===== config.mk =====
export PLATFORM = asap7
export DESIGN_NAME = async_fifo_write_port
export DESIGN_NICKNAME = d
export VERILOG_FILES = /design/src/rtl/async_fifo_pkg.sv /design/src/rtl/pointer_synchronizer.sv /design/src/rtl/async_fifo_write_port.sv
export SDC_FILE = /design/constraint.sdc
export NUM_CORES = 1
export LEC_CHECK = 0
export BUFFER_PORTS_ARGS = -buffer_cell BUFx2_ASAP7_75t_R
export CAP_MARGIN = 20
export CORE_MARGIN = 1
export CORE_UTILIZATION = 55
export CORNER = BC
export CTS_BUF_LIST = BUFx4_ASAP7_75t_R BUFx8_ASAP7_75t_R
export DETAILED_ROUTE_END_ITERATION = 7
export PLACE_DENSITY = 0.86
export SLEW_MARGIN = 20
export SYNTH_ARGS = -nofsm -noshare
export SYNTH_HDL_FRONTEND = slang
export SYNTH_SLANG_ARGS = --single-unit

===== constraint.sdc =====
# times in ps, capacitances in fF
create_clock -name clock -period 480 [get_ports clock]
set_clock_uncertainty 15 [all_clocks]
set_input_delay 96 -clock clock [delete_from_list [all_inputs] [get_ports clock]]
set_output_delay 96 -clock clock [all_outputs]
set_load 1 [all_outputs]

===== src/rtl/async_fifo_pkg.sv =====
// Shared helpers for the async FIFO pointer logic (write and read sides).
// Functions work on a 32-bit container so any pointer width up to 32 bits
// can use them; callers cast in and slice the result back out.
package async_fifo_pkg;

  localparam int PTR_MAX_W = 32;
  typedef logic [PTR_MAX_W-1:0] ptr_word_t;

  function automatic ptr_word_t bin2gray(input ptr_word_t b);
    return b ^ (b >> 1);
  endfunction

  // Prefix XOR from the MSB down; zero upper bits of a narrower pointer
  // leave the result unchanged.
  function automatic ptr_word_t gray2bin(input ptr_word_t g);
    ptr_word_t b;
    b = g;
    for (int s = 1; s < PTR_MAX_W; s = s << 1) begin
      b = b ^ (b >> s);
    end
    return b;
  endfunction

endpackage


===== src/rtl/pointer_synchronizer.sv =====
// Multi-flop synchroniser for a gray-coded pointer crossing clock domains.
// Ports:
//   clock   - destination-domain clock
//   reset_n - synchronous active-low reset, clears every stage
//   i_data  - gray pointer from the source-domain flop
//   o_data  - pointer after STAGES flops
module pointer_synchronizer #(
  parameter int WIDTH  = 4,
  parameter int STAGES = 2
) (
  input  logic             clock,
  input  logic             reset_n,
  input  logic [WIDTH-1:0] i_data,
  output logic [WIDTH-1:0] o_data
);

  logic [WIDTH-1:0] r_sync [STAGES];

  always_ff @(posedge clock) begin
    if (!reset_n) begin
      for (int s = 0; s < STAGES; s++) begin
        r_sync[s] <= '0;
      end
    end else begin
      r_sync[0] <= i_data;
      for (int s = 1; s < STAGES; s++) begin
        r_sync[s] <= r_sync[s-1];
      end
    end
  end

  assign o_data = r_sync[STAGES-1];

endmodule


===== src/rtl/async_fifo_write_port.sv =====
// Write-side controller of a dual-clock FIFO. Owns the write pointer, drives
// the RAM write port, publishes the gray write pointer to the read domain and
// derives full / almost_full / fill level from the synchronised read pointer.
// Ports:
//   clock, reset_n        - write-domain clock, synchronous active-low reset
//   write_enable/_data    - write request and word
//   read_pointer_gray     - read pointer (gray) from the read-domain flop
//   overflow_clear        - clears the sticky overflow flag
//   memory_write_*        - registered RAM write strobe/address/data
//   write_pointer_gray    - registered gray write pointer for the read domain
//   full, almost_full     - registered status flags
//   write_level           - registered fill count, 0..DATA_DEPTH
//   overflow              - sticky flag: write attempted while full
module async_fifo_write_port
  import async_fifo_pkg::*;
#(
  parameter  int DATA_WIDTH        = 16,
  parameter  int DATA_DEPTH        = 4096,
  parameter  int SYNC_STAGES       = 2,
  parameter  int ALMOST_FULL_LEVEL = DATA_DEPTH - 4,
  localparam int AW                = $clog2(DATA_DEPTH),
  localparam int PW                = AW + 1
) (
  input  logic                  clock,
  input  logic                  reset_n,
  input  logic                  write_enable,
  input  logic [DATA_WIDTH-1:0] write_data,
  input  logic [PW-1:0]         read_pointer_gray,
  input  logic                  overflow_clear,
  output logic                  memory_write_enable,
  output logic [AW-1:0]         memory_write_address,
  output logic [DATA_WIDTH-1:0] memory_write_data,
  output logic [PW-1:0]         write_pointer_gray,
  output logic                  full,
  output logic                  almost_full,
  output logic [PW-1:0]         write_level,
  output logic                  overflow
);

  localparam logic [PW-1:0] DEPTH_W = PW'(DATA_DEPTH);
  localparam logic [PW-1:0] AFULL_W = PW'(ALMOST_FULL_LEVEL);

  logic [PW-1:0] r_wr_ptr_bin;
  logic [PW-1:0] w_wr_ptr_next;
  logic [PW-1:0] w_rd_sync_gray;
  logic [PW-1:0] w_rd_sync_bin;
  logic [PW-1:0] w_level_next;
  logic          w_accept;

  pointer_synchronizer #(
    .WIDTH  (PW),
    .STAGES (SYNC_STAGES)
  ) u_rd_ptr_sync (
    .clock   (clock),
    .reset_n (reset_n),
    .i_data  (read_pointer_gray),
    .o_data  (w_rd_sync_gray)
  );

  assign w_rd_sync_bin = PW'(gray2bin(ptr_word_t'(w_rd_sync_gray)));

  // Gate on the registered full flag so the accept path stays short.
  assign w_accept      = write_enable && !full;
  assign w_wr_ptr_next = r_wr_ptr_bin + PW'(w_accept);
  // The extra pointer bit makes DATA_DEPTH representable, so the modulo
  // difference distinguishes full from empty.
  assign w_level_next  = w_wr_ptr_next - w_rd_sync_bin;

  always_ff @(posedge clock) begin
    if (!reset_n) begin
      r_wr_ptr_bin         <= '0;
      write_pointer_gray   <= '0;
      write_level          <= '0;
      full                 <= 1'b0;
      almost_full          <= 1'b0;
      overflow             <= 1'b0;
      memory_write_enable  <= 1'b0;
      memory_write_address <= '0;
      memory_write_data    <= '0;
    end else begin
      r_wr_ptr_bin        <= w_wr_ptr_next;
      write_pointer_gray  <= PW'(bin2gray(ptr_word_t'(w_wr_ptr_next)));
      write_level         <= w_level_next;
      full                <= (w_level_next == DEPTH_W);
      almost_full         <= (w_level_next >= AFULL_W);
      memory_write_enable <= w_accept;
      if (w_accept) begin
        memory_write_address <= r_wr_ptr_bin[AW-1:0];
        memory_write_data    <= write_data;
      end
      // A new overflow event wins over a same-cycle clear.
      if (write_enable && full) begin
        overflow <= 1'b1;
      end else if (overflow_clear) begin
        overflow <= 1'b0;
      end
    end
  end

endmodule


==> run metrics, run 1 <==
Core ar.=124 sq um; GRT Total Usage=0.0760; hold crit path type=reg2reg; Synth area leader=DFFHQNx1; placed cells=666; number of H-tree levels=3; YS warnings=1; vias post-DR=4285; final hold vios=0; GP Congestion=0.539; period utilization=0.889; IO Count=91; Comb pwr share=0.328; global-route wire length before repair=1.78 mm; Yosys reg bits=96; Commonest cells post-synth=96 x DFFHQNx1, 82 x INVx1, 46 x AND2x2, 44 x XNOR2x2, 36 x NAND2x1; pin count of the biggest net entering global routing=48; Yosys cell types=41; cells after synthesis=511; DRC=0; Clock power frac=0.232; Setup TNS=0 ps; clock latency on the worst-skew pair=48 ps; prevailing post-synth register cell=DFFHQNx1; Startpoint Class=flip-flop; largest cells by area after synthesis=DFFHQNx1 40%, XNOR2x2 10%, AND2x2 5.8%, OA211x2 5.4%, INVx1 5.2%; max cap viols=0; synthesized cell area=69.6 sq um; number of buffers created by CTS=9; cts hold-fix bufs=0; count leader, synth=DFFHQNx1; sw frac=0.291; Worst-Margin Slew=145 ps; Die Width=13.3 microns; Sequential Power Share=0.440; clk slew on worst S/H paths=21 ps; leak pwr=52.6 nW; Tmin final=427 ps; final worst setup slack=53.4 ps; PostCTS Resize Cnt=0; layout cell share with drive strength beyond 1=0.480; count of buffers from port buffering=90; Root Driver=BUFx4; WL/cell=1.58 microns; initial drt markers=64; CP Class=reg2reg; Post-synth ARST share=0; post-synth top area share=0.402; final WL=1.08 mm; die height=13.3 microns; CP arrival=452 ps; worst relative slew slack=0.546; total gr overflow=0; Worst Path Required=506 ps; Peak VDD IR=5.39 mV; Mean Syn Cell Area=0.136 sq um; final cell count without fillers=682; # clock sinks=96; n_diodes=0; Final ANT Viol Nets=0; crit path max fanout=6; P_sw=0.226 mW; Area Growth Syn to Fin=13.6%; dpl ws=45.0 ps; # nets final=629; Final HPWL DP=841 microns; Final Max Slew Viols=0; RSZ-0062 raised after global routing=false; first-pass detailed-route iteration total=4; initial core utilization=0.563; CP endpoint kind=flip-flop; maximum clock frequency=2.34 GHz; Pint=0.551 mW; num rows=41; clock tree from TritonCTS=built; sequential element share of the synthesized area=0.402; clk buf depth=2; Final setup viols=0; Die ar.=176 sq um; status=completed; setup bufs post-CTS=0; syn nets=545; PwrDens=9820 mW/mm^2; vias in the first global route=4052; Via density=6.28
final timing paths:
kind / slack, ps / cells after the start / start / endpoint
setup reg to reg: 53 / 14 / u_rd_ptr_sync.r_sync[0][20] / full
hold reg to reg: 16 / 1 / u_rd_ptr_sync.r_sync[0][8] / u_rd_ptr_sync.r_sync[0][21]
setup / recovery: 53 / 14 / u_rd_ptr_sync.r_sync[0][20] / full
hold / removal: 16 / 1 / u_rd_ptr_sync.r_sync[0][8] / u_rd_ptr_sync.r_sync[0][21]
sequential cells by signal, summed over array words and instances, names as in the netlist:
| signal | cells |
|---|---|
| u_rd_ptr_sync.r_sync | 26 |
| almost_full | 1 |
| memory_write_enable | 1 |
| memory_write_address | 12 |
| write_pointer_gray | 13 |
| full | 1 |
| r_wr_ptr_bin | 12 |
| memory_write_data | 16 |
| overflow | 1 |
| write_level | 13 |
per-layer routing:
layer / track usage / routed length [microns]
M7: 0 / 0
M6: 0 / 0
M5: 0.0317 / 47
M4: 0.0234 / 81
M3: 0.158 / 540
M2: 0.159 / 411
cells in the final DEF (no fill, tap or decap), types with 3 or more instances in the layout:
cell / n
AOI21x1: 7
OA211x2: 32
XNOR2x2: 44
DFFHQNx1: 96
AND4x1: 4
XOR2x2: 10
XNOR2x1: 8
NOR2x1: 26
AOI211x1: 3
NAND3x1: 3
OR3x1: 4
BUFx3: 4
AND3x1: 16
OA21x2: 16
MAJx2: 6
NAND2x1: 35
AO21x1: 7
AO211x2: 3
OR3x2: 3
BUFx4: 9
BUFx8: 3
OR2x2: 5
INVx4: 3
AND2x2: 46
BUFx2: 90
OAI21x1: 3
INVx1: 82
OR4x1: 7
stage by stage:
step           area (sq um)  power [mW]  utilization  hold WS [ps]
6_report               79.1       0.777        0.639          16.1
5_1_grt                79.1       0.799        0.639          16.9
4_1_cts                79.1       0.781        0.639          16.3
3_5_place_dp           77.3       0.608        0.625          18.1
3_3_place_gp           77.3       0.606        0.625          18.0
2_1_floorplan          69.6       0.569            -          17.8
final cells by class:
class	count	area, sq um
fill	606	44.7
multi-input combinational	312	36.4
sequential	96	28.0
timing repair buffer	94	6.91
inverter	82	3.59
tap	82	2.39
clock buffer	12	1.44
clock inverter	4	0.321
worst max-delay path, stage by stage (launching register included):
cell and delay, ps:
DFFHQNx1 56, XNOR2x2 33, XNOR2x2 26, XNOR2x2 26
XNOR2x2 26, XNOR2x2 30, NAND2x1 12, FAx1 20
MAJx2 26, MAJx2 24, MAJx2 22, AOI21x1 13
XOR2x2 28, AND5x1 30, AND5x2 29
power by group through the flow:
stage	clock (mW)	combinational, mW	sequential [mW]
2_1_floorplan	0	0.217	0.352
5_1_grt	0.192	0.265	0.343
6_report	0.180	0.255	0.342
4_1_cts	0.184	0.255	0.342
3_5_place_dp	0	0.255	0.353
3_3_place_gp	0	0.252	0.353
cell families after synthesis:
logic type,share of synthesized area
adder cells (fa/ha/maj),0.0142
AO/OA/AOI/OAI,0.137
buffers and inverters,0.0756
XOR/XNOR,0.149
AND/OR/NAND/NOR,0.222
flip-flops,0.402
Power figures use the tool's default switching activity.
==> inputs of run 2 (changes only) <==
==> constraint.sdc (replaced) <==
# times in ps, capacitances in fF
create_clock -name clock -period 520 [get_ports clock]
set_clock_uncertainty 15 [all_clocks]
set_input_delay 104 -clock clock [delete_from_list [all_inputs] [get_ports clock]]
set_output_delay 104 -clock clock [all_outputs]
set_load 1 [all_outputs]
==> run 2 against run 1 <==
Setup slack improved by 24 ps. Sequential power fell by 7.6%. Non-clock buffer count fell by 2. Register-to-register slack better by 24 ps. Largest cell class unchanged.
==> run metrics, run 2 (same netlist as run 1, synthesis figures left out) <==
status=completed; clk slew on worst S/H paths=21 ps; Pint=0.486 mW; Most flops, register=u_rd_ptr_sync.r_sync; n_diodes=0; Final ANT Viol Nets=0; Setup TNS=0 ps; count of buffers from port buffering=90; first-pass detailed-route iteration total=3; clock latency on the worst-skew pair=49 ps; Clock power frac=0.204; Comb pwr share=0.339; leak pwr=52.1 nW; num rows=41; initial drt markers=134; # clock sinks=96; M3 wire len=534 microns; highest-count cells in the layout ignoring fill and taps=96 x DFFHQNx1, 90 x BUFx2, 82 x INVx1; leading registers by flop count=u_rd_ptr_sync.r_sync x26, memory_write_data x16; CP Class=reg2reg; Core ar.=124 sq um; Peak VDD IR=3.80 mV; clk buf depth=2; dpl ws=75.3 ps; Final Max Slew Viols=0; vias in the first global route=4126; Final setup viols=0; max cap viols=0; # nets final=627; Final HPWL DP=840 microns; maximum clock frequency=2.26 GHz; clock tree from TritonCTS=built; total gr overflow=0; Via density=6.20; final worst setup slack=77.2 ps; final WL=1.07 mm; Hold WS=17.3 ps; Die ar.=176 sq um; hold crit path type=reg2reg; layout cell share with drive strength beyond 1=0.477; M4 routed WL=87 microns; cts hold-fix bufs=0; Sequential Power Share=0.457; pin count of the biggest net entering global routing=58; setup bufs post-CTS=0; number of H-tree levels=3; fin area=78.4 sq um; GP Congestion=0.550; Tot Pwr=0.690 mW; Die Width=13.3 microns; sw frac=0.295; IO Count=91; period utilization=0.852; Worst Path Required=547 ps; die height=13.3 microns; WL M2=400 microns; Root Driver=BUFx4; initial core utilization=0.563; Tmin final=443 ps; CP endpoint kind=flip-flop; Startpoint Class=flip-flop; PwrDens=8800 mW/mm^2; Worst-Margin Slew=146 ps; GRT Total Usage=0.0760; worst relative slew slack=0.544; commonest non-fill, non-tap cell in the layout=DFFHQNx1; PostCTS Resize Cnt=0; DRC=0; RSZ-0062 raised after global routing=false; crit path max fanout=11; number of flip-flops in the largest register=26; global-route wire length before repair=1.78 mm; Fill cells=629; P_sw=0.204 mW; final hold vios=0; number of buffers created by CTS=9; DR top layer=M5; WL/cell=1.57 microns; Placed Area=77.1 sq um; Area Growth Syn to Fin=12.6%; vias post-DR=4201; CP arrival=469 ps
## run 2: cell types whose count changed in the layout (fill, tap and decap cells not counted)
cell and change:
BUFx8 -3, INVx4 -2, BUFx3 -2, INVx3 +1, BUFx4 +1, INVx2 +1
## run 2: cell type report
class / count / area (sq um) / area share
clock inverters: 4 / 0.277 / 0.00353
clock buffers: 10 / 1.02 / 0.0130
flip-flops and latches: 96 / 28.0 / 0.357
repair buffers: 92 / 6.74 / 0.0859
multi-input cells: 312 / 36.4 / 0.464
well taps: 82 / 2.39 / 0.0305
inverters: 82 / 3.59 / 0.0457
## run 2: path summary, 6_finish.rpt
path | slack [ps] | startpoint | depth (start not counted) | endpoint
setup reg to reg | 77 | u_rd_ptr_sync.r_sync[0][25] | 14 | full
hold reg to reg | 17 | u_rd_ptr_sync.r_sync[0][7] | 1 | u_rd_ptr_sync.r_sync[0][20]
hold / removal | 17 | u_rd_ptr_sync.r_sync[0][7] | 1 | u_rd_ptr_sync.r_sync[0][20]
setup / recovery | 77 | u_rd_ptr_sync.r_sync[0][25] | 14 | full
## run 2: metal layers
metal	up-vias	global-route usage
M1	1780	-
M2	2157	0.154
M3	201	0.160
M4	63	0.0295
M5	0	0.0282
M6	0	0
M7	-	0
## run 2: metrics by stage
| stage | std cells | utilization |
|---|---|---|
| 2_1_floorplan | 511 | - |
| 3_3_place_gp | 664 | 0.623 |
| 3_5_place_dp | 664 | 0.623 |
| 4_1_cts | 678 | 0.634 |
| 5_1_grt | 678 | 0.634 |
| 6_report | 678 | 0.634 |
## run 2: critical path: stages (launching register included)
cell and delay, ps:
DFFHQNx1 47, XOR2x2 34, XNOR2x1 23, XNOR2x1 43, XNOR2x2 36, XNOR2x2 29
NAND2x1 12, FAx1 20, MAJx2 25, MAJx2 24, AO21x1 22, OAI21x1 19
XNOR2x2 25, AND5x1 26, AND5x2 29
## run 2: power groups by stage
stage	clock (mW)	sequential [mW]	combinational, mW
global route	0.149	0.317	0.244
global placement	0	0.326	0.232
finish	0.141	0.316	0.234
CTS	0.142	0.316	0.235
detailed placement	0	0.326	0.234
floorplan	0	0.325	0.200
==> inputs of run 3 (changes only) <==
--- a/config.mk
+++ b/config.mk
@@ -7,12 +7,15 @@
 export LEC_CHECK = 0
 export BUFFER_PORTS_ARGS = -buffer_cell BUFx2_ASAP7_75t_R
 export CAP_MARGIN = 20
+export CELL_PAD_IN_SITES_DETAIL_PLACEMENT = 1
+export CELL_PAD_IN_SITES_GLOBAL_PLACEMENT = 1
 export CORE_MARGIN = 1
-export CORE_UTILIZATION = 55
+export CORE_UTILIZATION = 46
 export CORNER = BC
 export CTS_BUF_LIST = BUFx4_ASAP7_75t_R BUFx8_ASAP7_75t_R
 export DETAILED_ROUTE_END_ITERATION = 7
-export PLACE_DENSITY = 0.86
+export MAX_ROUTING_LAYER = M5
+export PLACE_DENSITY = 0.9
 export SLEW_MARGIN = 20
 export SYNTH_ARGS = -nofsm -noshare
 export SYNTH_HDL_FRONTEND = slang
==> constraint.sdc (replaced) <==
# times in ps, capacitances in fF
create_clock -name clock -period 450 [get_ports clock]
set_clock_uncertainty 15 [all_clocks]
set_input_delay 90 -clock clock [delete_from_list [all_inputs] [get_ports clock]]
set_output_delay 90 -clock clock [all_outputs]
set_load 1 [all_outputs]
==> run 3 against run 2 <==
Non-clock buffer count is 3 higher. Clock power up 23%. Wire length increased by 13%. Fmax is 8.0% higher. First-iteration DRC count shrank 37%. Critical path type unchanged. Highest routed layer unchanged.
==> run metrics, run 3 (same netlist as run 1, synthesis figures left out) <==
sw frac=0.298; Worst path slowest cell=DFFHQNx1; commonest non-fill, non-tap cell in the layout=DFFHQNx1; setup bufs post-CTS=0; Final Max Slew Viols=0; final cell count without fillers=690; M4 routed WL=58 microns; # clock sinks=96; crit path max fanout=6; vias in the first global route=4415; number of H-tree levels=3; # nets final=630; worst path cell trace=XOR2x2 > XNOR2x1 > XNOR2x1 > XNOR2x2 > XNOR2x2 > NAND2x1 > FAx1 > MAJx2 > MAJx2 > AO21x1 > OAI21x1 > XNOR2x2 > AND5x1 > AND5x2; Hold Path Stages=1; clock latency on the worst-skew pair=49 ps; IO Count=91; final worst setup slack=40.0 ps; hold crit path type=reg2reg; Sequential Power Share=0.450; number of buffers created by CTS=9; Worst-Margin Slew=147 ps; GRT Total Usage=0.0977; global-route wire length before repair=2.02 mm; die height=14.3 microns; Via density=6.11; placed cells=675; layout cell share with drive strength beyond 1=0.480; maximum clock frequency=2.44 GHz; cts hold-fix bufs=0; DRC=0; CP arrival=436 ps; period utilization=0.911; Setup TNS=0 ps; clk slew on worst S/H paths=20 ps; n_diodes=0; leak pwr=52.5 nW; total gr overflow=0; Die ar.=205 sq um; num rows=45; Tmin final=410 ps; initial core utilization=0.468; highest-count cells in the layout ignoring fill and taps=96 x DFFHQNx1, 90 x BUFx2, 82 x INVx1; max cap viols=0; status=completed; Area Growth Syn to Fin=13.6%; Startpoint Class=flip-flop; Die Width=14.3 microns; M3 wire len=601 microns; Comb pwr share=0.337; Fill cells=1008; Most flops, register=u_rd_ptr_sync.r_sync; CP Class=reg2reg; Peak VDD IR=2.63 mV; PwrDens=10200 mW/mm^2; final hold vios=0; Final setup viols=0; clk buf depth=2; Worst Path Required=476 ps; P_sw=0.241 mW; first-pass detailed-route iteration total=2; worst stage delay on the critical path=47 ps; Final ANT Viol Nets=0; Clock power frac=0.213; Core ar.=149 sq um; vias post-DR=4213; WL/cell=1.74 microns; PostCTS Resize Cnt=0; Critical Path Most Common Cell=XNOR2x2; DR top layer=M5; Root Driver=BUFx4; final WL=1.20 mm; dpl ws=24.4 ps; initial drt markers=84; Final HPWL DP=973 microns; RSZ-0062 raised after global routing=false; CP endpoint kind=flip-flop; Pint=0.569 mW; GP Congestion=0.572; cells on worst reg2reg path=14; number of flip-flops in the largest register=26; clock tree from TritonCTS=built; count of buffers from port buffering=90; WL M2=494 microns; pin count of the biggest net entering global routing=47; leading registers by flop count=u_rd_ptr_sync.r_sync x26, memory_write_data x16; worst relative slew slack=0.542
[run 3: area by class of cell]
class                   instances  area (sq um)  area share
repair buffers                 95          7.00      0.0884
multi-input cells             312          36.4       0.460
well taps                      90          2.62      0.0332
clock inverters                 5         0.394     0.00498
flip-flops and latches         96          28.0       0.354
clock buffers                  10          1.09      0.0138
inverters                      82          3.59      0.0453
[run 3: power by group through the flow]
stage	Combinational [mW]	Sequential (mW)	Clock (mW)
global route	0.285	0.366	0.185
CTS	0.275	0.365	0.176
detailed placement	0.274	0.377	0
global placement	0.270	0.377	0
floorplan	0.231	0.375	0
finish	0.273	0.365	0.173
[run 3: path summary, 6_finish.rpt]
kind                                    start                          end  slack [ps]
setup / recovery  u_rd_ptr_sync.r_sync[0][25]                         full          40
hold / removal     u_rd_ptr_sync.r_sync[0][6]  u_rd_ptr_sync.r_sync[0][19]          17
setup reg to reg  u_rd_ptr_sync.r_sync[0][25]                         full          40
hold reg to reg    u_rd_ptr_sync.r_sync[0][6]  u_rd_ptr_sync.r_sync[0][19]          17
[run 3: worst max-delay path: cells and delay by family (launching register included)]
family / cells / cell delay [ps]
XOR/XNOR: 6 / 162
flip-flops: 1 / 47
AO/OA/AOI/OAI: 2 / 40
adder cells (fa/ha/maj): 3 / 68
AND/OR/NAND/NOR: 3 / 68
[run 3: layer usage]
layer | vias up | global-route usage
M1 | 1784 | -
M3 | 154 | 0.157
M7 | - | -
M4 | 59 | 0.0201
M2 | 2216 | 0.159
M6 | 0 | -
M5 | 0 | 0.0279
[run 3: stage by stage]
step	power, mW	cell area, sq um	hold slack (ps)	util
global route	0.835	79.1	18.5	0.531
floorplan	0.607	69.6	17.8	-
CTS	0.816	79.1	16.9	0.531
finish	0.811	79.1	17.2	0.531
detailed placement	0.652	77.6	18.4	0.521
global placement	0.647	77.6	18.1	0.521
